### src/rtl/calc_pkg.sv
// Shared definitions for the calculation-core command path: core-mode
// encodings, the NOP command mode, the dispatcher FSM states and the
// command-word width derivation.
package calc_pkg;

   // Encodings of the core's I_INPUTMODE input
   typedef enum logic [1:0] {
      MODE_IDLE        = 2'd0,
      INPUT_COORD_CORE = 2'd1,
      EXEC_CORE        = 2'd2,
      REF_RESULT       = 2'd3
   } core_mode_t;

   // Command mode field value that clears the core step counter
   localparam int MODE_NOP = 0;

   // Dispatcher FSM states
   typedef enum logic [1:0] {
      ST_IDLE = 2'd0,
      ST_EXEC = 2'd1,
      ST_GAP  = 2'd2
   } state_t;

   // Command word is {mode, opr1_addr, opr2_addr, ret_addr}
   function automatic int cmd_width(input int mode_w, input int addr_w);
      return mode_w + 3 * addr_w;
   endfunction

endpackage

### src/rtl/calc_cmd_fifo.sv
// Synchronous command FIFO. Power-of-two depth, pointers wrap naturally.
// Head entry is visible on rdata whenever the FIFO is non-empty; the
// consumer captures it into its own register on pop. flush empties the
// FIFO and overrides a same-cycle push or pop.
module calc_cmd_fifo #(
   parameter int W     = 28,
   parameter int DEPTH = 8
) (
   input  logic                       clk,
   input  logic                       rst,
   input  logic                       flush,
   input  logic                       push,
   input  logic                       pop,
   input  logic [W-1:0]               wdata,
   output logic [W-1:0]               rdata,
   output logic                       full,
   output logic                       empty,
   output logic [$clog2(DEPTH):0]     level
);

   localparam int PTR_W = $clog2(DEPTH);
   localparam int LVL_W = PTR_W + 1;

   logic [W-1:0]     mem [DEPTH];
   logic [PTR_W-1:0] wr_ptr_reg;
   logic [PTR_W-1:0] rd_ptr_reg;
   logic [LVL_W-1:0] level_reg;
   logic             push_ok;
   logic             pop_ok;

   assign full    = (level_reg == LVL_W'(DEPTH));
   assign empty   = (level_reg == '0);
   assign push_ok = push && !full && !flush;
   assign pop_ok  = pop && !empty && !flush;
   assign rdata   = mem[rd_ptr_reg];
   assign level   = level_reg;

   // Storage array, written only on an accepted push
   always_ff @(posedge clk) begin
      if (push_ok) begin
         mem[wr_ptr_reg] <= wdata;
      end
   end

   // Pointer and occupancy bookkeeping; push+pop together leaves level unchanged
   always_ff @(posedge clk) begin
      if (rst || flush) begin
         wr_ptr_reg <= '0;
         rd_ptr_reg <= '0;
         level_reg  <= '0;
      end else begin
         if (push_ok) begin
            wr_ptr_reg <= wr_ptr_reg + 1'b1;
         end
         if (pop_ok) begin
            rd_ptr_reg <= rd_ptr_reg + 1'b1;
         end
         case ({push_ok, pop_ok})
            2'b10:   level_reg <= level_reg + 1'b1;
            2'b01:   level_reg <= level_reg - 1'b1;
            default: level_reg <= level_reg;
         endcase
      end
   end

endmodule

### src/rtl/calc_cmd_dispatcher.sv
// Command dispatcher in front of the calculation core. Buffers commands,
// presents one at a time on top_cmd with core_mode=EXEC_CORE until the core
// reports finished_flag, then spends one NOP gap cycle so the core step
// counter returns to zero. Optional watchdog: define CALC_CMD_WATCHDOG_EN.
module calc_cmd_dispatcher
   import calc_pkg::*;
#(
   parameter int  MODE_W  = 4,
   parameter int  ADDR_W  = 8,
   parameter int  DEPTH   = 8,
   parameter int  TIMEOUT = 4095,
   localparam int CMD_W   = cmd_width(MODE_W, ADDR_W)
) (
   input  logic                   clk,
   input  logic                   rst,
   input  logic                   cmd_valid,
   output logic                   cmd_ready,
   input  logic [CMD_W-1:0]       cmd_data,
   output logic [CMD_W-1:0]       top_cmd,
   output logic [1:0]             core_mode,
   input  logic                   finished_flag,
   output logic                   busy,
   output logic                   cmd_done,
   output logic [$clog2(DEPTH):0] level,
   output logic                   timeout_err
);

   // Command driven during the gap: NOP mode, all addresses zero
   localparam logic [CMD_W-1:0] NOP_CMD = {MODE_W'(MODE_NOP), (3 * ADDR_W)'(0)};

   state_t           state_reg;
   core_mode_t       core_mode_reg;
   logic [CMD_W-1:0] top_cmd_reg;
   logic             cmd_done_reg;
   logic             exec_first_reg;

   logic [CMD_W-1:0] fifo_head;
   logic             fifo_full;
   logic             fifo_empty;
   logic             push_req;
   logic             pop_req;
   logic             finish_ok;
   logic             wd_expire;
   logic             wd_fire;

   // Completion is honoured only once the core has had a cycle to settle
   assign finish_ok = (state_reg == ST_EXEC) && !exec_first_reg && finished_flag;
   assign wd_fire   = wd_expire && !finish_ok;
   assign pop_req   = (state_reg == ST_IDLE) && !fifo_empty;
   assign push_req  = cmd_valid && cmd_ready;
   assign cmd_ready = !fifo_full && !timeout_err;

   calc_cmd_fifo #(
      .W     (CMD_W),
      .DEPTH (DEPTH)
   ) u_fifo (
      .clk   (clk),
      .rst   (rst),
      .flush (wd_fire),
      .push  (push_req),
      .pop   (pop_req),
      .wdata (cmd_data),
      .rdata (fifo_head),
      .full  (fifo_full),
      .empty (fifo_empty),
      .level (level)
   );

`ifdef CALC_CMD_WATCHDOG_EN
   logic [15:0] wd_cnt_reg;
   logic        timeout_err_reg;

   // Expiry in the TIMEOUT-th EXEC cycle (counter starts at 0 on entry)
   assign wd_expire   = (state_reg == ST_EXEC) && (wd_cnt_reg == 16'(TIMEOUT - 1));
   assign timeout_err = timeout_err_reg;

   // Watchdog: count EXEC cycles, latch a sticky error when it fires
   always_ff @(posedge clk) begin
      if (rst) begin
         wd_cnt_reg      <= '0;
         timeout_err_reg <= 1'b0;
      end else begin
         if (pop_req) begin
            wd_cnt_reg <= '0;
         end else if (state_reg == ST_EXEC) begin
            wd_cnt_reg <= wd_cnt_reg + 16'd1;
         end
         if (wd_fire) begin
            timeout_err_reg <= 1'b1;
         end
      end
   end
`else
   logic unused_timeout;

   assign wd_expire      = 1'b0;
   assign timeout_err    = 1'b0;
   assign unused_timeout = (TIMEOUT == 0);
`endif

   // Dispatch FSM: IDLE -> EXEC (hold command) -> GAP (NOP) -> IDLE
   always_ff @(posedge clk) begin
      if (rst) begin
         state_reg      <= ST_IDLE;
         core_mode_reg  <= MODE_IDLE;
         top_cmd_reg    <= '0;
         cmd_done_reg   <= 1'b0;
         exec_first_reg <= 1'b0;
      end else begin
         cmd_done_reg <= 1'b0;
         case (state_reg)
            ST_IDLE: begin
               if (pop_req) begin
                  state_reg      <= ST_EXEC;
                  top_cmd_reg    <= fifo_head;
                  core_mode_reg  <= EXEC_CORE;
                  exec_first_reg <= 1'b1;
               end
            end
            ST_EXEC: begin
               exec_first_reg <= 1'b0;
               if (finish_ok) begin
                  state_reg     <= ST_GAP;
                  top_cmd_reg   <= NOP_CMD;
                  core_mode_reg <= MODE_IDLE;
                  cmd_done_reg  <= 1'b1;
               end else if (wd_fire) begin
                  state_reg     <= ST_GAP;
                  top_cmd_reg   <= NOP_CMD;
                  core_mode_reg <= MODE_IDLE;
               end
            end
            ST_GAP: begin
               state_reg <= ST_IDLE;
            end
            default: begin
               state_reg     <= ST_IDLE;
               top_cmd_reg   <= '0;
               core_mode_reg <= MODE_IDLE;
            end
         endcase
      end
   end

   assign top_cmd   = top_cmd_reg;
   assign core_mode = core_mode_reg;
   assign cmd_done  = cmd_done_reg;
   assign busy      = !fifo_empty || (state_reg != ST_IDLE);

endmodule
### config.mk
export PLATFORM = ihp-sg13g2
export DESIGN_NAME = calc_cmd_dispatcher
export DESIGN_NICKNAME = d
export VERILOG_FILES = /design/src/rtl/calc_pkg.sv /design/src/rtl/calc_cmd_fifo.sv /design/src/rtl/calc_cmd_dispatcher.sv
export SDC_FILE = /design/constraint.sdc
export NUM_CORES = 1
export LEC_CHECK = 0
export BUFFER_PORTS_ARGS = -buffer_cell sg13g2_buf_4
export CAP_MARGIN = 20
export CORE_MARGIN = 35
export CORE_UTILIZATION = 55
export DETAILED_ROUTE_END_ITERATION = 6
export GPL_TIMING_DRIVEN = 0
export PLACE_DENSITY = 0.82
export SYNTH_ARGS = -nofsm -noshare
export SYNTH_HDL_FRONTEND = slang
export SYNTH_HIERARCHICAL = 1
export SYNTH_SLANG_ARGS = --single-unit
export TNS_END_PERCENT = 30
### constraint.sdc
create_clock -name clk -period 3.7 [get_ports clk]
set_input_delay 0.185 -clock clk [delete_from_list [all_inputs] [get_ports clk]]
set_output_delay 0.185 -clock clk [all_outputs]
set_load 0.1 [all_outputs]
### ihp-sg13g2_excerpts/config.mk
# From ihp-sg13g2/config.mk (excerpt)
# The design's config.mk overrides what is set with ?=.
export DONT_USE_CELLS += \
sg13g2_lgcp_1 \
sg13g2_sighold \
sg13g2_slgcp_1 \
sg13g2_dfrbp_2
export IO_PLACER_V ?= Metal2
export IO_PLACER_H ?= Metal3
export CORE_MARGIN ?= 17.5
export PLACE_DENSITY ?= 0.65
export MIN_ROUTING_LAYER    ?= Metal2
export MAX_ROUTING_LAYER    ?= Metal5
### ihp-sg13g2_excerpts/tech.lef
# From ihp-sg13g2/lef/sg13g2_tech.lef (excerpt)
LAYER Metal2
  TYPE ROUTING ;
  DIRECTION VERTICAL ;
  PITCH 0.48 ;
  WIDTH 0.20 ;
END Metal2
LAYER Metal3
  TYPE ROUTING ;
  DIRECTION HORIZONTAL ;
  PITCH 0.42 ;
  WIDTH 0.20 ;
END Metal3
LAYER Metal4
  TYPE ROUTING ;
  DIRECTION VERTICAL ;
  PITCH 0.48 ;
  WIDTH 0.20 ;
END Metal4
LAYER Metal5
  TYPE ROUTING ;
  DIRECTION HORIZONTAL ;
  PITCH 0.42 ;
  WIDTH 0.20 ;
END Metal5
# From ihp-sg13g2/lef/sg13g2_stdcell.lef (excerpt)
SITE CoreSite
  CLASS CORE ;
  SIZE 0.48 BY 3.78 ;
END CoreSite
### ihp-sg13g2_excerpts/setRC.tcl
# From ihp-sg13g2/setRC.tcl (excerpt)
# Resistance in kohm and capacitance in pF, per um of wire. Final timing uses extracted values instead.
set_layer_rc -layer Metal2 -resistance 2.53519E-03 -capacitance 1.69121E-04
set_layer_rc -layer Metal3 -resistance 1.54329E-03 -capacitance 1.82832E-04
set_layer_rc -layer Metal4 -resistance 6.31424E-04 -capacitance 1.66454E-04
set_layer_rc -layer Metal5 -resistance 6.84051E-04 -capacitance 8.57431E-05
set_wire_rc -signal -resistance 2.07259E-03 -capacitance 1.73072E-04
set_wire_rc -clock -resistance 2.48603E-03 -capacitance 1.44812E-04
### ihp-sg13g2_excerpts/cells.lib
/* Parts of the Liberty data used for synthesis and timing (excerpt, values as in the source).
   Cells: for some kinds of gate, the type with the most total area after synthesis of the first
   run. It also covers part of the worst setup path after synthesis of the first run. Some of that
   path's arcs have their delay table, in full. Everything else is left out. */
/* ihp-sg13g2/lib/sg13g2_stdcell_typ_1p20V_25C.lib */
library (sg13g2_stdcell_typ_1p20V_25C) {
  delay_model : table_lookup;
  capacitive_load_unit (1,pf);
  leakage_power_unit : "1pW";
  time_unit : "1ns";
  voltage_unit : "1V";
  input_threshold_pct_fall : 50;
  input_threshold_pct_rise : 50;
  nom_temperature : 25;
  nom_voltage : 1.2;
  output_threshold_pct_fall : 50;
  output_threshold_pct_rise : 50;
  slew_lower_threshold_pct_fall : 20;
  slew_lower_threshold_pct_rise : 20;
  slew_upper_threshold_pct_fall : 80;
  slew_upper_threshold_pct_rise : 80;
  operating_conditions (sg13g2_stdcell_typ_1p20V_25C) {
    process : 1;
    temperature : 25;
    voltage : 1.2;
  }
  lu_table_template (TIMING_DELAY_7x7ds1) {
    variable_1 : input_net_transition;
    variable_2 : total_output_net_capacitance;
  }
  cell (sg13g2_and2_1) {
    area : 9.072;
    pin (X) {
      direction : "output";
      function : "(A*B)";
      max_capacitance : 0.3;
      timing () {
        related_pin : "B";
        timing_sense : positive_unate;
        timing_type : combinational;
        cell_fall (TIMING_DELAY_7x7ds1) {
          index_1 ("0.0186, 0.0966, 0.174, 0.3294, 0.6408, 1.263, 2.5074");
          index_2 ("0.001, 0.0234, 0.039, 0.0648, 0.108, 0.18, 0.3");
          values ( \
            "0.0614448, 0.117965, 0.153018, 0.210706, 0.306659, 0.466508, 0.732921", \
            "0.0973659, 0.155017, 0.190214, 0.247848, 0.344, 0.503835, 0.770086", \
            "0.120862, 0.179861, 0.215178, 0.272913, 0.36892, 0.528953, 0.795142", \
            "0.154212, 0.216689, 0.252002, 0.309939, 0.406068, 0.566132, 0.832455", \
            "0.199945, 0.269128, 0.304506, 0.362277, 0.458214, 0.618285, 0.88465", \
            "0.256306, 0.336777, 0.373573, 0.431159, 0.526749, 0.68673, 0.952606", \
            "0.325908, 0.424188, 0.463893, 0.524454, 0.62005, 0.77953, 1.04597" \
          );
        }
      }
    }
    pin (A) {
      direction : "input";
      capacitance : 0.00254256;
    }
    pin (B) {
      direction : "input";
      capacitance : 0.00253612;
    }
  }
  cell (sg13g2_buf_8) {
    area : 23.5872;
    cell_leakage_power : 692.69;
    pin (X) {
      direction : "output";
      function : "A";
      max_capacitance : 2.4;
    }
    pin (A) {
      direction : "input";
      capacitance : 0.00856578;
    }
  }
  cell (sg13g2_dfrbpq_1) {
    area : 48.9888;
    cell_leakage_power : 510.516;
    pin (Q) {
      direction : "output";
      function : "IQ";
      max_capacitance : 0.3;
    }
    pin (CLK) {
      direction : "input";
      capacitance : 0.00276968;
    }
    pin (D) {
      direction : "input";
      capacitance : 0.00141962;
    }
    pin (RESET_B) {
      direction : "input";
      capacitance : 0.00508666;
    }
    ff (IQ,IQN) {
      clear : "RESET_B'";
      clocked_on : "CLK";
      next_state : "D";
    }
  }
  cell (sg13g2_mux2_1) {
    area : 18.144;
    cell_leakage_power : 246.339;
    pin (X) {
      direction : "output";
      function : "(!S*A0)+(S*A1)";
      max_capacitance : 0.3;
    }
    pin (A0) {
      direction : "input";
      capacitance : 0.00278055;
    }
    pin (A1) {
      direction : "input";
      capacitance : 0.00288461;
    }
    pin (S) {
      direction : "input";
      capacitance : 0.00505031;
    }
  }
  cell (sg13g2_nand2b_1) {
    area : 9.072;
    cell_leakage_power : 128.618;
    pin (Y) {
      direction : "output";
      function : "!(!A_N*B)";
      max_capacitance : 0.3;
    }
    pin (A_N) {
      direction : "input";
      capacitance : 0.00224218;
    }
    pin (B) {
      direction : "input";
      capacitance : 0.00302537;
    }
  }
  cell (sg13g2_nor3_2) {
    area : 16.3296;
    pin (Y) {
      direction : "output";
      function : "!(A+B+C)";
      max_capacitance : 0.6;
      timing () {
        related_pin : "A";
        timing_sense : negative_unate;
        timing_type : combinational;
        cell_fall (TIMING_DELAY_7x7ds1) {
          index_1 ("0.0186, 0.0966, 0.174, 0.3294, 0.6408, 1.263, 2.5074");
          index_2 ("0.001, 0.0468, 0.078, 0.1296, 0.216, 0.36, 0.6");
          values ( \
            "0.0262725, 0.0810748, 0.116136, 0.173623, 0.269644, 0.42869, 0.693746", \
            "0.0566135, 0.128272, 0.165481, 0.22373, 0.319471, 0.478643, 0.74375", \
            "0.0743555, 0.164919, 0.207855, 0.270521, 0.368586, 0.527861, 0.792652", \
            "0.0987933, 0.220839, 0.274707, 0.350323, 0.459083, 0.62431, 0.890151", \
            "0.131998, 0.302776, 0.376038, 0.474456, 0.609862, 0.800712, 1.08347", \
            "0.173993, 0.417637, 0.521407, 0.656807, 0.839378, 1.0822, 1.41932", \
            "0.224347, 0.56549, 0.717142, 0.913593, 1.16654, 1.502, 1.94158" \
          );
        }
      }
    }
    pin (A) {
      direction : "input";
      capacitance : 0.00575969;
    }
    pin (B) {
      direction : "input";
      capacitance : 0.0057518;
    }
    pin (C) {
      direction : "input";
      capacitance : 0.00557185;
    }
  }
}
# The excerpt's cells in the synthesized netlist of the first run
[synth_cells_by_type]
columns = ["cell", "count", "area_um2"]
rows = [
  ["dfrbpq_1", 270, 13227.0],
  ["mux2_1", 225, 4082.4],
  ["buf_8", 21, 495.3],
  ["nand2b_1", 34, 308.4],
  ["and2_1", 2, 18.1],
  ["nor3_2", 1, 16.3],
  ["other types (31)", 286, 4824.5],
  ["total", 839, 22972.1],
]

# Worst setup path after synthesis of the first run, arc by arc
# Ideal clock, no wire load.
[synth_launch]
kind = "register -> register"
launch_clock_arrival_ns = 0.0000
[synth_arcs]
columns = ["cell", "arc", "edges", "input_transition_ns", "load_cap_pF", "cell_delay_ns"]
rows = [
  ["dfrbpq_1", "CLK -> Q", "rise -> rise", 0.0000, 0.1173, 0.4730],
  ["buf_16", "A -> X", "rise -> rise", 0.4798, 0.0309, 0.1840],
  ["nor3_2", "A -> Y", "rise -> fall", 0.0421, 0.0115, 0.0491],
  ["and2_1", "B -> X", "fall -> fall", 0.0375, 0.0057, 0.0820],
  ["nor2b_1", "A -> Y", "fall -> rise", 0.0295, 0.0169, 0.1342],
  ["inv_1", "A -> Y", "rise -> fall", 0.1566, 0.0055, 0.0673],
  ["a21oi_2", "B1 -> Y", "fall -> rise", 0.0477, 0.0087, 0.0735],
  ["buf_8", "A -> X", "rise -> rise", 0.0661, 0.0341, 0.0920],
  ["and4_2", "D -> X", "rise -> rise", 0.0324, 0.0173, 0.2084],
  ["buf_16", "A -> X", "rise -> rise", 0.0702, 0.0754, 0.0958],
  ["buf_16", "A -> X", "rise -> rise", 0.0346, 0.0509, 0.0736],
  ["mux2_2", "S -> X", "rise -> fall", 0.0273, 0.0014, 0.1644],
]
[synth_path_end]
arrival_time_ns = 1.6974
required_time_ns = 3.5768
setup_slack_ns = 1.8795

==> out/metrics.cfg, run 1 <==
[status]
outcome = complete, no violations

[power_and_ir_drop]
p_sw_mw = 1.17
peakVddDrop_v = 0.00480
combPwrFrac = 0.067
p_seq_frac = 0.581
p_sw_frac = 0.158
leakage_nw = 1040
internal_power_mw = 6.23
p_per_area_nw_per_um2 = 265
p_clk_frac = 0.353

[synthesis]
yosysTopAreaCellShare = 0.576
synth_area_per_cell_um2 = 27.4
syn_inst = 839
yosys-top-cells-area = dfrbpq_1 58%, mux2_1 18%, mux4_1 9.3%
ys_seq_elements = 270
yosysMostFrequentCell = dfrbpq_1
synth_top_area_cell = dfrbpq_1
seq_area_frac_synth = 0.576
ys_types = 37
yosys-top-cells-count = 270 x dfrbpq_1, 225 x mux2_1, 56 x mux4_1, 47 x buf_1, 34 x nand2b_1
yosysWarnings = 4
yosys_most_used_dff = dfrbpq_1
syn_area_um2 = 23000

[timing]
slew_viol_final = 0
setup_tns_ns = 0
skew_ns = 0.00710
hold_viol = 0
finalSetupViolations = 0
drv_fanout = 0
max_freq_mhz = 362
finalCriticalPeriod_ns = 2.77
max_slew.worst_pin.slew_ns = 0.497
timing.final.crit_share = 0.748
whs_ns = 0.105
max-slew-margin-rel = 0.802
rsz0062_at_grt = no

[drt]
drc = 0
vias = 7252
routed_wl_um = 39800
antenna_left = 0
drtPass1Iterations = 4
routed_via_density = 5.79
drt_iter0_drc = 272
wl_per_cell_um = 31.8

[global_route]
antenna_found_initial = 0
grt_pass1_wl_um = 60200
grt_max_degree = 9
grt_pass1_vias = 8006
grt_use_total = 0.0685
gr-total-overflow = 0

[cts]
root_buffer = buf_8
numCtsBuffers = 43
cts_tree = built
clk_pin_slew_ns = 0.02
cts_resized = 0
postCtsSetupBuffers = 0
max-clock-path-buffers = 3
cts_hold_buffers = 0
clkSinkCount = 270
clkLatencyLatePin_ns = 0.30
ctsHtreeMaxLevel = 3

[worst_setup_path]
cp_data_required_time_ns = 3.88
end_kind = flop
path_class = reg2reg
cp_max_fo = 8
startpoint_type = flop
arrival_ns = 2.95

[place]
place_hpwl_um = 29900
portBuffers = 39
gp_congestion = 0.503
place_area_um2 = 25900

[run]
maxCapViolCount = 0

[layout]
fillCellCount = 1709
largest_reg_flops = 224
fin_area_um2 = 27900
drive_above_1_share = 0.132
nets = 1280
fin_util = 0.683
num_antenna_cells = 0
syn_to_final_growth_pct = 21.6

[floorplan]
die_h_um = 274
start_util = 0.562
num_tap_cells = 0
ios = 70
die-width_um = 274
dieArea_um2 = 75300
rows = 53
coreArea_um2 = 40900

[hold_path]
min_path_type = in2reg

-- placed cells by master (no fill, tap or decap), types with 4 or more instances in the layout --
cell type,Yosys,layout
a21oi_1,6,6
buf_1,47,98
buf_16,10,50
buf_2,5,5
buf_4,5,44
buf_8,21,30
dfrbpq_1,270,270
inv_1,7,7
mux2_1,225,225
mux2_2,28,28
mux4_1,56,56
nand2_1,31,31
nand2b_1,34,34
nand3_1,6,6
nand4_1,4,4
nor2_1,14,14
nor2b_1,5,5
nor3_1,5,5
o21ai_1,30,30
or2_1,4,4
tiehi,2,270
tielo,1,7
-- cell type report --
cell class | count | area, um2 | area share
multi-input combinational | 470 | 8270 | 0.296
clock buffer | 49 | 2030 | 0.0726
buffer | 88 | 1410 | 0.0504
inverter | 8 | 45.4 | 0.00162
tie | 277 | 2010 | 0.0720
timing repair buffer | 90 | 936 | 0.0335
sequential | 270 | 13200 | 0.474
clock inverter | 1 | 7.26 | 0.000260
-- routing by layer --
layer,vias to the layer above,part of all wire,wire length (um),GRT usage
Metal2,3352,0.54,21600,0.166
Metal5,-,0,0,0
Metal1,3853,-,-,-
Metal4,0,0.0047,186,0
Metal3,47,0.45,18000,0.113
-- critical path, cell delays in order (launching register included) --
cell      delay, ns
dfrbpq_1       0.22
buf_16         0.10
buf_1          0.15
nor3_2         0.10
and2_1         0.10
nor2b_1        0.23
inv_1          0.09
a21oi_2        0.09
buf_8          0.09
buf_1          0.17
and4_2         0.24
buf_8          0.08
buf_1          0.30
buf_16         0.17
buf_1          0.27
mux2_1         0.24
-- per-stage QoR --
stage,setup WS [ns],cells,power [mW]
3_5_place_dp,0.955,1203,4.82
2_1_floorplan,1.88,1113,4.70
5_1_grt,0.756,1253,7.57
3_3_place_gp,2.08,1152,4.79
4_1_cts,0.952,1253,7.42
6_report,0.934,1253,7.40
-- logic make-up (layout without fill, tap and decap cells) --
kind of cell	count (synthesis)	after routing	synth area share
multiplexers	309	309	0.295
flip-flops	270	270	0.576
AND/OR/NAND/NOR	114	114	0.0442
buffers and inverters	96	236	0.0633
AO/OA/AOI/OAI	41	41	0.0171
XOR/XNOR	6	6	0.00379
other	3	277	0.000948
-- power by group through the flow --
| stage | combinational [mW] | sequential (mW) | clock [mW] |
|---|---|---|---|
| global route | 0.534 | 4.31 | 2.73 |
| CTS | 0.493 | 4.30 | 2.63 |
| global placement | 0.471 | 4.32 | 0 |
| floorplan | 0.335 | 4.36 | 0 |
| detailed placement | 0.487 | 4.33 | 0 |
| finish | 0.495 | 4.30 | 2.61 |
-- path summary, 6_finish.rpt --
kind         cells past startpoint           endpoint  slack (ns)       startpoint
min reg2reg                      2         top_cmd[5]        0.30       top_cmd[5]
max                             15  u_fifo/mem[4][14]        0.93  u_fifo/level[1]
max reg2reg                     15  u_fifo/mem[4][14]        0.93  u_fifo/level[1]
min                              3       state_reg[1]        0.10    finished_flag
Power figures use the tool's default switching activity.
==> run 2: changes to the inputs <==
==> constraint.sdc (replaced) <==
create_clock -name clk -period 2.8 [get_ports clk]
set_input_delay 0.14 -clock clk [delete_from_list [all_inputs] [get_ports clk]]
set_output_delay 0.14 -clock clk [all_outputs]
set_load 0.1 [all_outputs]
==> run 2 against run 1 <==
Die area unchanged. Cell count unchanged. Final area about the same. Largest power group unchanged.
==> out/metrics.cfg, run 2 (synthesis results as in run 1) <==
[cts]
clkSinkCount = 270  ; unchanged
max-clock-path-buffers = 3  ; unchanged
clkLatencyLatePin_ns = 0.30  ; about the same
cts_tree = built  ; unchanged
root_buffer = buf_8  ; unchanged
numCtsBuffers = 43  ; unchanged
ctsHtreeMaxLevel = 3  ; unchanged
clk_pin_slew_ns = 0.03  ; was 0.02 ns

[timing]
max_slew.worst_pin.slew_ns = 0.497  ; about the same
setup_tns_ns = 0  ; unchanged
finalSetupViolations = 0  ; unchanged
drv_fanout = 0  ; unchanged
rsz0062_at_grt = no  ; unchanged
finalCriticalPeriod_ns = 2.60  ; was 2.77 ns
max-slew-margin-rel = 0.802  ; about the same
max_freq_mhz = 384  ; was 362 MHz
skew_ns = 0.00631  ; was 0.00710 ns
hold_viol = 0  ; unchanged
timing.final.crit_share = 0.929  ; was 0.748
slew_viol_final = 0  ; unchanged

[drt]
wl_metal3_um = 18100  ; was 18,000 um
wl_metal2_um = 21600  ; about the same
drc = 0  ; unchanged
routed_wl_um = 39800  ; about the same
wl_per_cell_um = 31.8  ; about the same
drt_iter0_drc = 267  ; was 272
antenna_left = 0  ; unchanged
drtPass1Iterations = 4  ; unchanged
routed_via_density = 5.80  ; was 5.79
wl_metal4_um = 194  ; was 186 um
vias = 7262  ; was 7,252

[floorplan]
num_tap_cells = 0  ; unchanged
ios = 70  ; unchanged
rows = 53  ; unchanged
die-width_um = 274  ; unchanged
dieArea_um2 = 75300  ; unchanged
start_util = 0.562  ; unchanged
coreArea_um2 = 40900  ; unchanged
die_h_um = 274  ; unchanged

[worst_setup_path]
arrival_ns = 2.78  ; was 2.95 ns
end_kind = flop  ; unchanged
path_class = reg2reg  ; unchanged
cp_max_fo = 8  ; unchanged
startpoint_type = flop  ; unchanged
cp_data_required_time_ns = 2.98  ; was 3.88 ns

[status]
outcome = complete, no violations  ; unchanged

[power_and_ir_drop]
peakVddDrop_v = 0.00636  ; was 0.00480 V
p_per_area_nw_per_um2 = 350  ; was 265 nW/um2
leakage_nw = 1040  ; about the same

[place]
place_hpwl_um = 29900  ; unchanged
portBuffers = 39  ; unchanged
gp_congestion = 0.503  ; unchanged
place_inst = 1203  ; unchanged

[global_route]
grt_pass1_vias = 8006  ; unchanged
grt_max_degree = 9  ; unchanged
gr-total-overflow = 0  ; unchanged
antenna_found_initial = 0  ; unchanged
grt_pass1_wl_um = 60200  ; unchanged
grt_use_total = 0.0685  ; unchanged

[layout]
largest_reg_flops = 224  ; unchanged
fillCellCount = 1708  ; was 1,709
drive_above_1_share = 0.134  ; was 0.132
syn_to_final_growth_pct = 21.6  ; about the same
num_antenna_cells = 0  ; unchanged
layout.cells.non_filler = 1253  ; unchanged
nets = 1280  ; unchanged
mostFrequentLayoutCells = 270 x dfrbpq_1, 270 x tiehi, 225 x mux2_1  ; unchanged

[hold_path]
min_path_type = in2reg  ; unchanged

[run]
maxCapViolCount = 0  ; unchanged

## run 2: changes by cell type in the layout (fill, tap and decap cells not counted)
cell / delta
buf_1: -3
buf_2: +3
## run 2: where the power goes
group / switching, mW / internal, mW
sequential: 0.0944 / 5.59
clock: 1.14 / 2.30
combinational: 0.311 / 0.343
total: 1.55 / 8.23
## run 2: area by class of cell
cell class | instances | area (um2) | area share
buffer | 88 | 1410 | 0.0504
clock buffer | 49 | 2030 | 0.0725
clock inverter | 1 | 7.26 | 0.000260
inverter | 8 | 45.4 | 0.00162
multi-input combinational | 470 | 8270 | 0.296
sequential | 270 | 13200 | 0.473
tie | 277 | 2010 | 0.0720
timing repair buffer | 90 | 942 | 0.0337
## run 2: critical path, stage by stage, from the launching register on
cell      delay, ns
dfrbpq_1       0.22
buf_16         0.10
buf_1          0.15
nor3_2         0.10
and2_1         0.10
nor2b_1        0.23
inv_1          0.09
a21oi_2        0.09
buf_8          0.09
buf_1          0.17
and4_2         0.23
buf_8          0.08
buf_2          0.19
buf_16         0.13
buf_1          0.27
mux2_1         0.24
## run 2: layer usage
layer / part of all wire / up-vias / track usage
Metal1: - / 3846 / -
Metal2: 0.54 / 3365 / 0.166
Metal3: 0.45 / 51 / 0.113
Metal4: 0.0049 / 0 / 0
Metal5: 0 / - / 0
## run 2: repair_timing
item                                    4_1_cts  5_1_grt
endpoints found under the setup margin        0       48
endpoints found under the hold margin         0        0
setup buffers                                 0        0
hold buffers                                  0        0
gates resized for setup                       0        3
## run 2: final timing paths
kind | from | to | slack, ns | cells past startpoint
max | u_fifo/level[1] | u_fifo/mem[4][14] | 0.20 | 15
min | finished_flag | state_reg[1] | 0.06 | 3
min reg2reg | top_cmd[5] | top_cmd[5] | 0.30 | 2
max reg2reg | u_fifo/level[1] | u_fifo/mem[4][14] | 0.20 | 15
## run 2: metrics by stage
stage	setup slack, ns	cell area (um2)	total power, mW	util	hold WS [ns]
after global placement	1.18	25500	6.34	0.625	0.288
after CTS	0.0517	27900	9.81	0.683	0.0346
after detailed placement	0.0547	25900	6.37	0.634	0.297
after global routing	0.0241	27900	10.0	0.684	0.0279
after floorplan	0.979	25000	6.21	-	0.269
final	0.199	27900	9.78	0.684	0.0597
==> run 3: changes to the inputs <==
--- a/config.mk
+++ b/config.mk
@@ -7,6 +7,7 @@
 export LEC_CHECK = 0
 export BUFFER_PORTS_ARGS = -buffer_cell sg13g2_buf_4
 export CAP_MARGIN = 20
+export CORE_ASPECT_RATIO = 1.25
 export CORE_MARGIN = 35
 export CORE_UTILIZATION = 55
 export DETAILED_ROUTE_END_ITERATION = 6
==> run 3 against run 2 <==
Wire length increased by 2.9%. Register-to-register slack about the same. Combinational power about the same. Global-route usage up 0.20 points.
==> out/metrics.cfg, run 3 (synthesis results as in run 1) <==
[timing]
drv_fanout = 0  ; unchanged
max_slew.worst_pin.slew_ns = 0.499  ; was 0.497 ns
finalCriticalPeriod_ns = 2.59  ; was 2.60 ns
rsz0062_at_grt = no  ; unchanged
max-slew-margin-rel = 0.801  ; was 0.802
skew_ns = 0.00765  ; was 0.00631 ns
timing.final.crit_share = 0.924  ; was 0.929
finalSetupViolations = 0  ; unchanged
slew_viol_final = 0  ; unchanged
whs_ns = 0.0610  ; was 0.0597 ns
max_freq_mhz = 387  ; was 384 MHz
setup_tns_ns = 0  ; unchanged
setup_ws_ns = 0.213  ; was 0.199 ns
hold_viol = 0  ; unchanged

[floorplan]
die_h_um = 298  ; was 274 um
coreArea_um2 = 40700  ; was 40,900 um2
num_tap_cells = 0  ; unchanged
dieArea_um2 = 75500  ; was 75,300 um2
rows = 59  ; was 53
start_util = 0.565  ; was 0.562
ios = 70  ; unchanged
die-width_um = 253  ; was 274 um

[cts]
cts_tree = built  ; unchanged
cts_resized = 0  ; unchanged
clkLatencyLatePin_ns = 0.30  ; about the same
numCtsBuffers = 43  ; unchanged
postCtsSetupBuffers = 0  ; unchanged
clkSinkCount = 270  ; unchanged
max-clock-path-buffers = 3  ; unchanged
cts_hold_buffers = 0  ; unchanged
clk_pin_slew_ns = 0.03  ; about the same
root_buffer = buf_8  ; unchanged
ctsHtreeMaxLevel = 3  ; unchanged

[place]
portBuffers = 39  ; unchanged
dp_slack_ns = 0.120  ; was 0.0547 ns
place_hpwl_um = 30000  ; was 29,900 um
gp_congestion = 0.493  ; was 0.503

[drt]
drtPass1Iterations = 4  ; unchanged
routed_wl_um = 41000  ; was 39,800 um
drt_iter0_drc = 417  ; was 267
antenna_left = 0  ; unchanged
vias = 7320  ; was 7,262
wl_per_cell_um = 32.7  ; was 31.8 um
routed_via_density = 5.84  ; was 5.80
drc = 0  ; unchanged

[layout]
syn_to_final_growth_pct = 21.6  ; about the same
nets = 1280  ; unchanged
largest_reg_flops = 224  ; unchanged
mostFrequentLayoutCells = 270 x dfrbpq_1, 270 x tiehi, 225 x mux2_1  ; unchanged
fin_util = 0.687  ; was 0.684
drive_above_1_share = 0.133  ; was 0.134
fillCellCount = 1678  ; was 1,708
num_antenna_cells = 0  ; unchanged

[power_and_ir_drop]
p_per_area_nw_per_um2 = 350  ; about the same
peakVddDrop_v = 0.00650  ; was 0.00636 V
p_seq_frac = 0.581  ; about the same
leakage_nw = 1030  ; was 1040 nW
internal_power_mw = 8.23  ; about the same
total_power_mw = 9.78  ; about the same
combPwrFrac = 0.067  ; about the same
p_sw_mw = 1.55  ; about the same
p_clk_frac = 0.352  ; was 0.353
p_sw_frac = 0.158  ; about the same

[global_route]
grt_pass1_wl_um = 61300  ; was 60,200 um
grt_use_total = 0.0704  ; was 0.0685
gr-total-overflow = 0  ; unchanged
grt_pass1_vias = 7964  ; was 8,006
antenna_found_initial = 0  ; unchanged
grt_max_degree = 9  ; unchanged

[worst_setup_path]
cp_max_fo = 8  ; unchanged
path_class = reg2reg  ; unchanged
rr_startpoint = u_fifo/level[1]  ; unchanged
startpoint_type = flop  ; unchanged
r2r.worst_path.cells = 15  ; unchanged
end_kind = flop  ; unchanged
cp-startpoint = u_fifo/level[1]  ; unchanged
arrival_ns = 2.77  ; was 2.78 ns
r2r_slack_ns = 0.21  ; was 0.20 ns
cp_data_required_time_ns = 2.98  ; about the same
timing.rr.end = u_fifo/mem[5][14]  ; was u_fifo/mem[4][14]

[hold_path]
hold_path_end = state_reg[1]  ; unchanged
hold_start = finished_flag  ; unchanged
hold_depth = 3  ; unchanged
min_path_type = in2reg  ; unchanged

[run]
maxCapViolCount = 0  ; unchanged

[status]
outcome = complete, no violations  ; unchanged

[run 3: changes by cell type in the layout (fill, tap and decap cells not counted)]
cell   previous run  this run
buf_1            95        96
buf_2             8         7
[run 3: worst max-delay path by stage]
| stage | endpoint | cells past startpoint | slack [ns] |
|---|---|---|---|
| finish | u_fifo/mem[5][14] | 15 | 0.21 |
| global route | u_fifo/mem[0][26] | 14 | 0.03 |
| CTS | u_fifo/mem[4][20] | 15 | 0.07 |
| detailed placement | u_fifo/mem[4][17] | 15 | 0.12 |
| global placement | u_fifo/mem[0][10] | 11 | 1.17 |
| floorplan | u_fifo/mem[0][10] | 11 | 0.98 |
[run 3: power groups by stage]
stage               Clock [mW]  Sequential [mW]  Combinational, mW
floorplan                    0             5.77              0.443
finish                    3.44             5.68              0.654
global placement             0             5.72              0.618
global route              3.59             5.70              0.703
detailed placement           0             5.73              0.642
CTS                       3.46             5.69              0.649
[run 3: per-layer routing]
layer | routed length (um) | share of wire | global-route usage
Metal5 | 0 | 0 | 0
Metal2 | 23200 | 0.57 | 0.182
Metal3 | 17200 | 0.42 | 0.107
Metal4 | 554 | 0.014 | 0.000564
[run 3: final cells by class]
| type | count | area, um2 | share of cell area |
|---|---|---|---|
| flip-flops and latches | 270 | 13200 | 0.474 |
| multi-input cells | 470 | 8270 | 0.296 |
| clock buffers | 49 | 2030 | 0.0726 |
| tie cells | 277 | 2010 | 0.0720 |
| plain buffers | 88 | 1410 | 0.0504 |
| repair buffers | 90 | 940 | 0.0336 |
| inverters | 8 | 45.4 | 0.00162 |
| clock inverters | 1 | 7.26 | 0.000260 |
[run 3: per-stage QoR]
stage / cell area [um2] / std cells
after CTS: 27900 / 1253
after global placement: 25500 / 1152
after global routing: 27900 / 1253
final: 27900 / 1253
after detailed placement: 25900 / 1203
after floorplan: 25000 / 1113
[run 3: worst max-delay path: stages (launching register included)]
cell and delay [ns]:
dfrbpq_1 0.22, buf_16 0.10, buf_1 0.15, nor3_2 0.10, and2_1 0.10, nor2b_1 0.21, inv_1 0.08, a21oi_2 0.08
buf_8 0.09, buf_1 0.16, nand4_1 0.19, buf_8 0.13, buf_1 0.28, buf_16 0.16, buf_1 0.24, mux2_1 0.20
